## src/rtl/montgomery_reduce_pipe.sv

```systemverilog
// ---------------------------------------------------------------------------
// montgomery_reduce_pipe
//
// Three-stage pipelined Montgomery reducer: y = X * R^-1 mod Q, R = 2^K, for
// any odd modulus Q with R > Q. Each transaction selects lazy output
// ([0, 2Q)) or full output ([0, Q)). A tag rides along unchanged, and inputs
// at or above Q*R raise out_ovf (out_y is then meaningless).
//
// Ports
//   clk        single clock, rising edge
//   rst        synchronous, active-high reset; drops all in-flight work
//   in_valid   input transaction present
//   in_ready   block accepts this cycle
//   in_x       value to reduce, unsigned, XW bits
//   in_lazy    1: out_y in [0, 2Q); 0: out_y in [0, Q)
//   in_tag     opaque tag, TAGW bits
//   out_valid  result present
//   out_ready  downstream accepts
//   out_y      reduced result, QW bits (QW >= clog2(2Q) if lazy mode is used)
//   out_tag    tag of this result
//   out_ovf    input was >= Q*R
//
// Handshake: a transfer happens on a rising edge where valid && ready are
// both high. A producer holding valid is never required to wait on ready
// combinationally; in_ready depends only on the stage valid bits, out_ready
// and rst, never on in_valid. While out_valid && !out_ready, out_y, out_tag
// and out_ovf stay stable.
// ---------------------------------------------------------------------------
module montgomery_reduce_pipe #(
    parameter int unsigned Q    = 3329,
    parameter int unsigned K    = 16,
    parameter int unsigned QINV = 3327,
    parameter int unsigned QW   = 12,
    parameter int unsigned XW   = 28,
    parameter int unsigned TAGW = 10
) (
    input  logic            clk,
    input  logic            rst,
    input  logic            in_valid,
    output logic            in_ready,
    input  logic [XW-1:0]   in_x,
    input  logic            in_lazy,
    input  logic [TAGW-1:0] in_tag,
    output logic            out_valid,
    input  logic            out_ready,
    output logic [QW-1:0]   out_y,
    output logic [TAGW-1:0] out_tag,
    output logic            out_ovf
);

    // t = x + m*Q needs one bit more than x; u = t >> K keeps the rest.
    localparam int unsigned TW = XW + 1;
    localparam int unsigned UW = TW - K;

    localparam logic [TW-1:0] Q_T    = TW'(Q);
    localparam logic [TW-1:0] QR_T   = Q_T << K;
    localparam logic [UW-1:0] Q_U    = UW'(Q);
    localparam logic [K-1:0]  QINV_K = K'(QINV);

    // ---------------- stage registers ----------------
    logic            s1_valid;
    logic [XW-1:0]   s1_x;
    logic [K-1:0]    s1_m;
    logic            s1_lazy;
    logic [TAGW-1:0] s1_tag;
    logic            s1_ovf;

    logic            s2_valid;
    logic [TW-1:0]   s2_t;
    logic            s2_lazy;
    logic [TAGW-1:0] s2_tag;
    logic            s2_ovf;

    logic            s3_valid;

    // ---------------- flow control ----------------
    // A stage may load when it is empty or its occupant leaves this cycle.
    logic s3_load;
    logic s2_load;
    logic s1_load;
    logic accept;

    assign s3_load   = !s3_valid || out_ready;
    assign s2_load   = !s2_valid || s3_load;
    assign s1_load   = !s1_valid || s2_load;
    assign in_ready  = s1_load && !rst;
    assign accept    = in_valid && in_ready;
    assign out_valid = s3_valid;

    // ---------------- datapath ----------------
    logic [K-1:0]  m_next;
    logic          ovf_next;
    logic [TW-1:0] t_next;
    logic [UW-1:0] u;
    logic [UW-1:0] y_next;
    // The low K bits of t are zero by construction (m is chosen to cancel
    // them), so they are stored but never read.
    logic [K-1:0]  t_low_unused;

    always_comb begin
        m_next       = in_x[K-1:0] * QINV_K;
        ovf_next     = {1'b0, in_x} >= QR_T;
        t_next       = {1'b0, s1_x} + TW'(s1_m) * Q_T;
        u            = s2_t[TW-1:K];
        t_low_unused = s2_t[K-1:0];
        // For in-range x, u < 2Q, so one conditional subtract finishes it.
        y_next       = u;
        if (!s2_lazy && (u >= Q_U)) begin
            y_next = u - Q_U;
        end
    end

    // ---------------- sequential ----------------
    always_ff @(posedge clk) begin
        if (rst) begin
            s1_valid <= 1'b0;
            s2_valid <= 1'b0;
            s3_valid <= 1'b0;
            out_y    <= '0;
            out_tag  <= '0;
            out_ovf  <= 1'b0;
        end else begin
            if (s1_load) s1_valid <= in_valid;
            if (s2_load) s2_valid <= s1_valid;
            if (s3_load) s3_valid <= s2_valid;

            if (accept) begin
                s1_x    <= in_x;
                s1_m    <= m_next;
                s1_lazy <= in_lazy;
                s1_tag  <= in_tag;
                s1_ovf  <= ovf_next;
            end

            if (s1_valid && s2_load) begin
                s2_t    <= t_next;
                s2_lazy <= s1_lazy;
                s2_tag  <= s1_tag;
                s2_ovf  <= s1_ovf;
            end

            // Output registers only change when a real result moves in, so
            // they hold stable under stall and stay zero after reset.
            if (s2_valid && s3_load) begin
                out_y   <= QW'(y_next);
                out_tag <= s2_tag;
                out_ovf <= s2_ovf;
            end
        end
    end

endmodule

```

## config.mk

```make
export PLATFORM = ihp-sg13g2
export DESIGN_NAME = montgomery_reduce_pipe
export DESIGN_NICKNAME = d
export VERILOG_FILES = /design/src/rtl/montgomery_reduce_pipe.sv
export SDC_FILE = /design/constraint.sdc
export NUM_CORES = 1
export LEC_CHECK = 0
export ABC_AREA = 1
export ABC_CLOCK_PERIOD_IN_PS = 3870
export BUFFER_PORTS_ARGS = -buffer_cell sg13g2_buf_2
export CAP_MARGIN = 20
export CORE_UTILIZATION = 55
export CTS_CLUSTER_DIAMETER = 120
export CTS_CLUSTER_SIZE = 6
export DETAILED_ROUTE_END_ITERATION = 8
export MAX_ROUTING_LAYER = Metal4
export PLACE_DENSITY = 0.74
export SLEW_MARGIN = 10
export SYNTH_ARGS = -nofsm -noshare
export SYNTH_HDL_FRONTEND = slang
export SYNTH_SLANG_ARGS = --single-unit
export TNS_END_PERCENT = 1
```

## constraint.sdc

```tcl
create_clock -name clk -period 3.87 [get_ports clk]
set_input_delay 0.774 -clock clk [delete_from_list [all_inputs] [get_ports clk]]
set_output_delay 0.774 -clock clk [all_outputs]
set_load 0.01 [all_outputs]
```

Yosys cells after proc, flatten, opt, wreduce, memory -nomap -nowiden --
Index checks and enable logic that the tools add are counted.
Storage, ports and cells: flip-flop bits (word level) 123, input bits 43, output and inout port bits 25, logic and storage cells 38
Cells by class: add/sub/neg operators 2, multipliers 2, magnitude comparators 2, muxes and demuxes 1, bitwise logic cells 1, reductions and logical operators 15
Operators with widths (number):
- $add 28x28->29 | 1
- $ge 28x28->1 const B | 1
- $mul 16x12->28 const B | 1
- $mul 16x12->16 const B | 1
- $ge 13x12->1 const B | 1
- $mux 12 | 1
- $sub 12x12->12 const B | 1
- $logic_and 1x1->1 | 5
- $logic_not 1->1 | 5
- $reduce_and 2->1 | 2
- $logic_or 1x1->1 | 3
- $not 1->1 | 1

Logic depth before layout (Yosys ltp) --
word-level depth 7, mapped depth 34, mapped depth without buffers 33

Worst setup path before layout --
No wires, ideal clock.
path kind input port to flip-flop, from input port in_x[3], to register s1_m[15], library setup time 0.117 ns, data arrival time 2.992 ns, data required time 3.753 ns, setup slack 0.761 ns, stages on the path 26, path buffers 1, cell sequence buf_16 -> xnor2_1 -> xnor2_1 -> xnor2_1 -> inv_2 -> nand2_2 -> nand3_1 -> nand2_2 -> xnor2_1 -> a21oi_2 -> xor2_1 -> xnor2_1 -> xnor2_1 -> nand2_2 -> nand2_2 -> nand2_2 -> nand2_2 -> nand2_2 -> nand3_1 -> nand3_1 -> nand2_2 -> nand2_2 -> nand2_1 -> nand2_1 -> nand3_1 -> nand2_2
Between the ends: longest elaborated chain between the ends 1
Ends and longest elaborated chain:
- start: declaration | line 41 | input logic [XW-1:0] in_x,
- $mul 16x12->16 | line 101 | m_next = in_x[K-1:0] * QINV_K;
- end signal: assignment | line 129 | s1_m <= m_next;
- end: declaration | line 63 | logic [K-1:0] s1_m;
No other way between the ends. A chain may end at the register's enable or synchronous reset.

Worst setup path in the final report --
from input port in_x[2], to register s1_m[15]
The elaborated chain is that of the path after synthesis.

==> impl_results.md <==
- Crit Path Class: in2reg
- Vias in the first global route: 8,035
- Register area: 5190 sq um
- Design area: 18,800 sq um
- Tot GR Track Use: 12.0%
- Pin slew with the least headroom to its limit: 486 ps
- Max-fanout violation count: 1
- Endpoints failing setup: 0
- Syn_area_per_cell: 12.5 sq um
- Hold Buf Count CTS: 0
- Final-layout fill cell count: 1,613
- Root buffer cell: buf_8
- Largest cells by area after synthesis: dfrbpq_1 (31%), xnor2_1 (12%), nand2_1 (11%), xor2_1 (7.5%), a21oi_1 (6.5%)
- Worst Path Required: 4050 ps
- Tapcell count: 0
- Layout Skew: 10.9 ps
- Sequential area share after synthesis: 30.8%
- Top-Level Pins: 68
- Hold Crit Class: reg2reg
- Routed Antenna Nets: 0
- WL per Instance: 18.4 um
- Critical path launch point type: input port
- # port buffers: 67
- Outcome: finished, violations left
- Yosys cell types: 30
- Synthesized area: 16,900 sq um
- Area of the multi-input gates: 10,300 sq um
- Starting Density: 56.7%
- Initial antenna violation count: 0
- N_diodes: 0
- Maximum clock rate: 0.307 GHz
- CTS tree: built
- Unrepaired setup endpoints after global routing: no
- CP arrival: 3440 ps
- Final worst-path cycle share: 84.1%
- YS warnings: 1
- Post-synthesis xor/xnor area fraction: 19.7%
- Chip height: 210 um
- Num rows: 45
- CTS sink count: 106
- Dpl hpwl: 23,400 um
- Max Root-Sink Buffers: 2
- Compound-cell area share of the yosys netlist: 12.6%
- Initial DRC Count: 370
- #FFs+latches synth: 106
- DRT Pass-1 Iters: 4
- Worst-Skew Late Latency: 300 ps
- R2R cell count: 26
- CTS Buf Count: 17
- Rel. slew slack: 80.6%
- Width of the die: 210 um
- Vias per inst: 5.30
- Global-route wire length before repair: 46,000 um
- Post-synth top area share: 30.8%
- Setup_tns: 0 ps
- Resized Gates After CTS: 0
- Final nets: 1,574
- Max-cap viol count: 0
- Hold Path Stages: 2
- Worst-path clk slew: 30 ps
- Main combinational cell family by area after synthesis: simple AND/OR/NAND/NOR gates
- CP Capture Type: flop
- Period minus WS final: 3260 ps
- Failing checks: fanout limit
- Placer Congestion: 0.639
- Crit-path max FO: 7
- Hold Vio Cnt, Final: 0
- Setup bufs post-CTS: 0
- Max Slew Vio Count: 0
- Vias after detailed routing: 8,135
- Share of cells above drive strength 1: 6.71%
- Synth Flop Type: dfrbpq_1
- Die area: 44,100 sq um
- Post-synthesis mux area share: 3.12%
- Area leader, netlist: dfrbpq_1
- Drt drc: 0
- Total grt overflow: 0
- P&R area growth vs syn: 11.7%
- Largest net degree at the start of global routing: 17
- Dpl cell area: 18,100 sq um
- Simple-Gate Fraction of Synth Area: 25.8%
- Core area: 29,700 sq um
- Total Wirelength: 28,300 um
- Post-Syn Instances: 1,352
- H-tree depth: 4
path summary, 6_finish.rpt:
check                     startpoint                      end  slack, ps
max                          in_x[2]       s1_m[15]$_DFFE_PP_        610
min          out_tag[4]$_SDFFE_PP0P_  out_tag[4]$_SDFFE_PP0P_        280
max reg2reg        s1_m[5]$_DFFE_PP_       s2_t[27]$_DFFE_PP_       1020
min reg2reg  out_tag[4]$_SDFFE_PP0P_  out_tag[4]$_SDFFE_PP0P_        280
stage by stage:
step                      cells  hold slack, ps  utilization, %  setup slack (ps)
after CTS                  1535             286            63.4               658
after detailed placement   1512             277            60.8               343
after global routing       1535             290            63.4               324
after global placement     1512             274            60.8               517
after floorplan            1457             269               -               761
final                      1535             283            63.4               614
final cells by class:
type	instances	share of cell area [%]
clock buffers	17	3.98
clock inverters	6	0.173
inverters	163	4.73
multi-input cells	1034	54.9
flip-flops and latches	106	27.6
tie cells	106	4.08
repair buffers	103	4.63
registers in the layout, summed over array words and instances, names as in the netlist:
signal,cells
out_ovf,1
s2_ovf,1
s2_t,13
s1_m,15
s1_ovf,1
s2_lazy,1
out_valid,1
s1_tag,10
s1_x,28
s2_valid,1
s1_lazy,1
s2_tag,10
out_y,12
out_tag,10
s1_valid,1
critical path: stages:
cell and delay (ps):
buf_2 100, xnor2_1 230, xnor2_1 160, inv_1 50, nand2b_1 120, nand3_1 190
nand2_1 80, nand2_1 130, nand3_1 90, nand3_1 180, o21ai_1 200, nand2_1 80
nand2_1 70, a21oi_1 100, o21ai_1 170, nand2_2 70, nand2_2 50, nand2_2 50
nand2_2 40, nand2_2 50, nand3_1 60, nand3_1 120, nand2_2 60, nand2_2 50
nand3_1 40, nand3_1 100, nand2_2 40
per-layer routing:
metal,vias up,share of wire (%),wire length [um],GRT usage [%]
Metal1,4611,-,-,-
Metal2,3364,55,15600,22.8
Metal3,160,41,11700,12.7
Metal4,0,3.6,1010,0.150
Metal5,-,0,0,-
cells in the mapped netlist, types with 2 or more instances:
cell type  count
a21o_1        10
a21oi_1      121
a22oi_1       11
and2_1        15
buf_1         39
buf_2          5
buf_8          2
dfrbpq_1     106
inv_1        161
inv_2          2
mux2_1        29
nand2_1      244
nand2_2       13
nand2b_1      38
nand3_1       62
nand3b_1       5
nand4_1        3
nor2_1       127
nor2b_1       27
nor3_1         5
nor4_1         5
o21ai_1       85
or2_1          3
xnor2_1      142
xor2_1        87
cell usage in the layout (no fill, tap or decap), types with 2 or more instances in the layout:
cell type and instances:
nor2b_1 27, nand2_2 13, buf_2 69, nand3b_1 5
nand2b_1 38, dfrbpq_1 106, and2_1 15, nand4_1 3
nand2_1 244, nor3_1 5, o21ai_1 85, xnor2_1 142
tiehi 106, buf_1 34, nor4_1 5, nand3_1 62
mux2_1 29, buf_16 16, inv_2 2, or2_1 3
a21o_1 10, nor2_1 127, a21oi_1 121, xor2_1 87
a22oi_1 11, inv_1 167
cells by family after synthesis:
| logic type | after synthesis |
|---|---|
| XOR/XNOR | 229 |
| multiplexers | 29 |
| AO/OA/AOI/OAI | 228 |
| other | 1 |
| buffers and inverters | 211 |
| flip-flops | 106 |
| AND/OR/NAND/NOR | 548 |
Power is left out: the tool's default activity adds up to more than one toggle a clock period on the data nets, which glitch-free logic cannot reach.
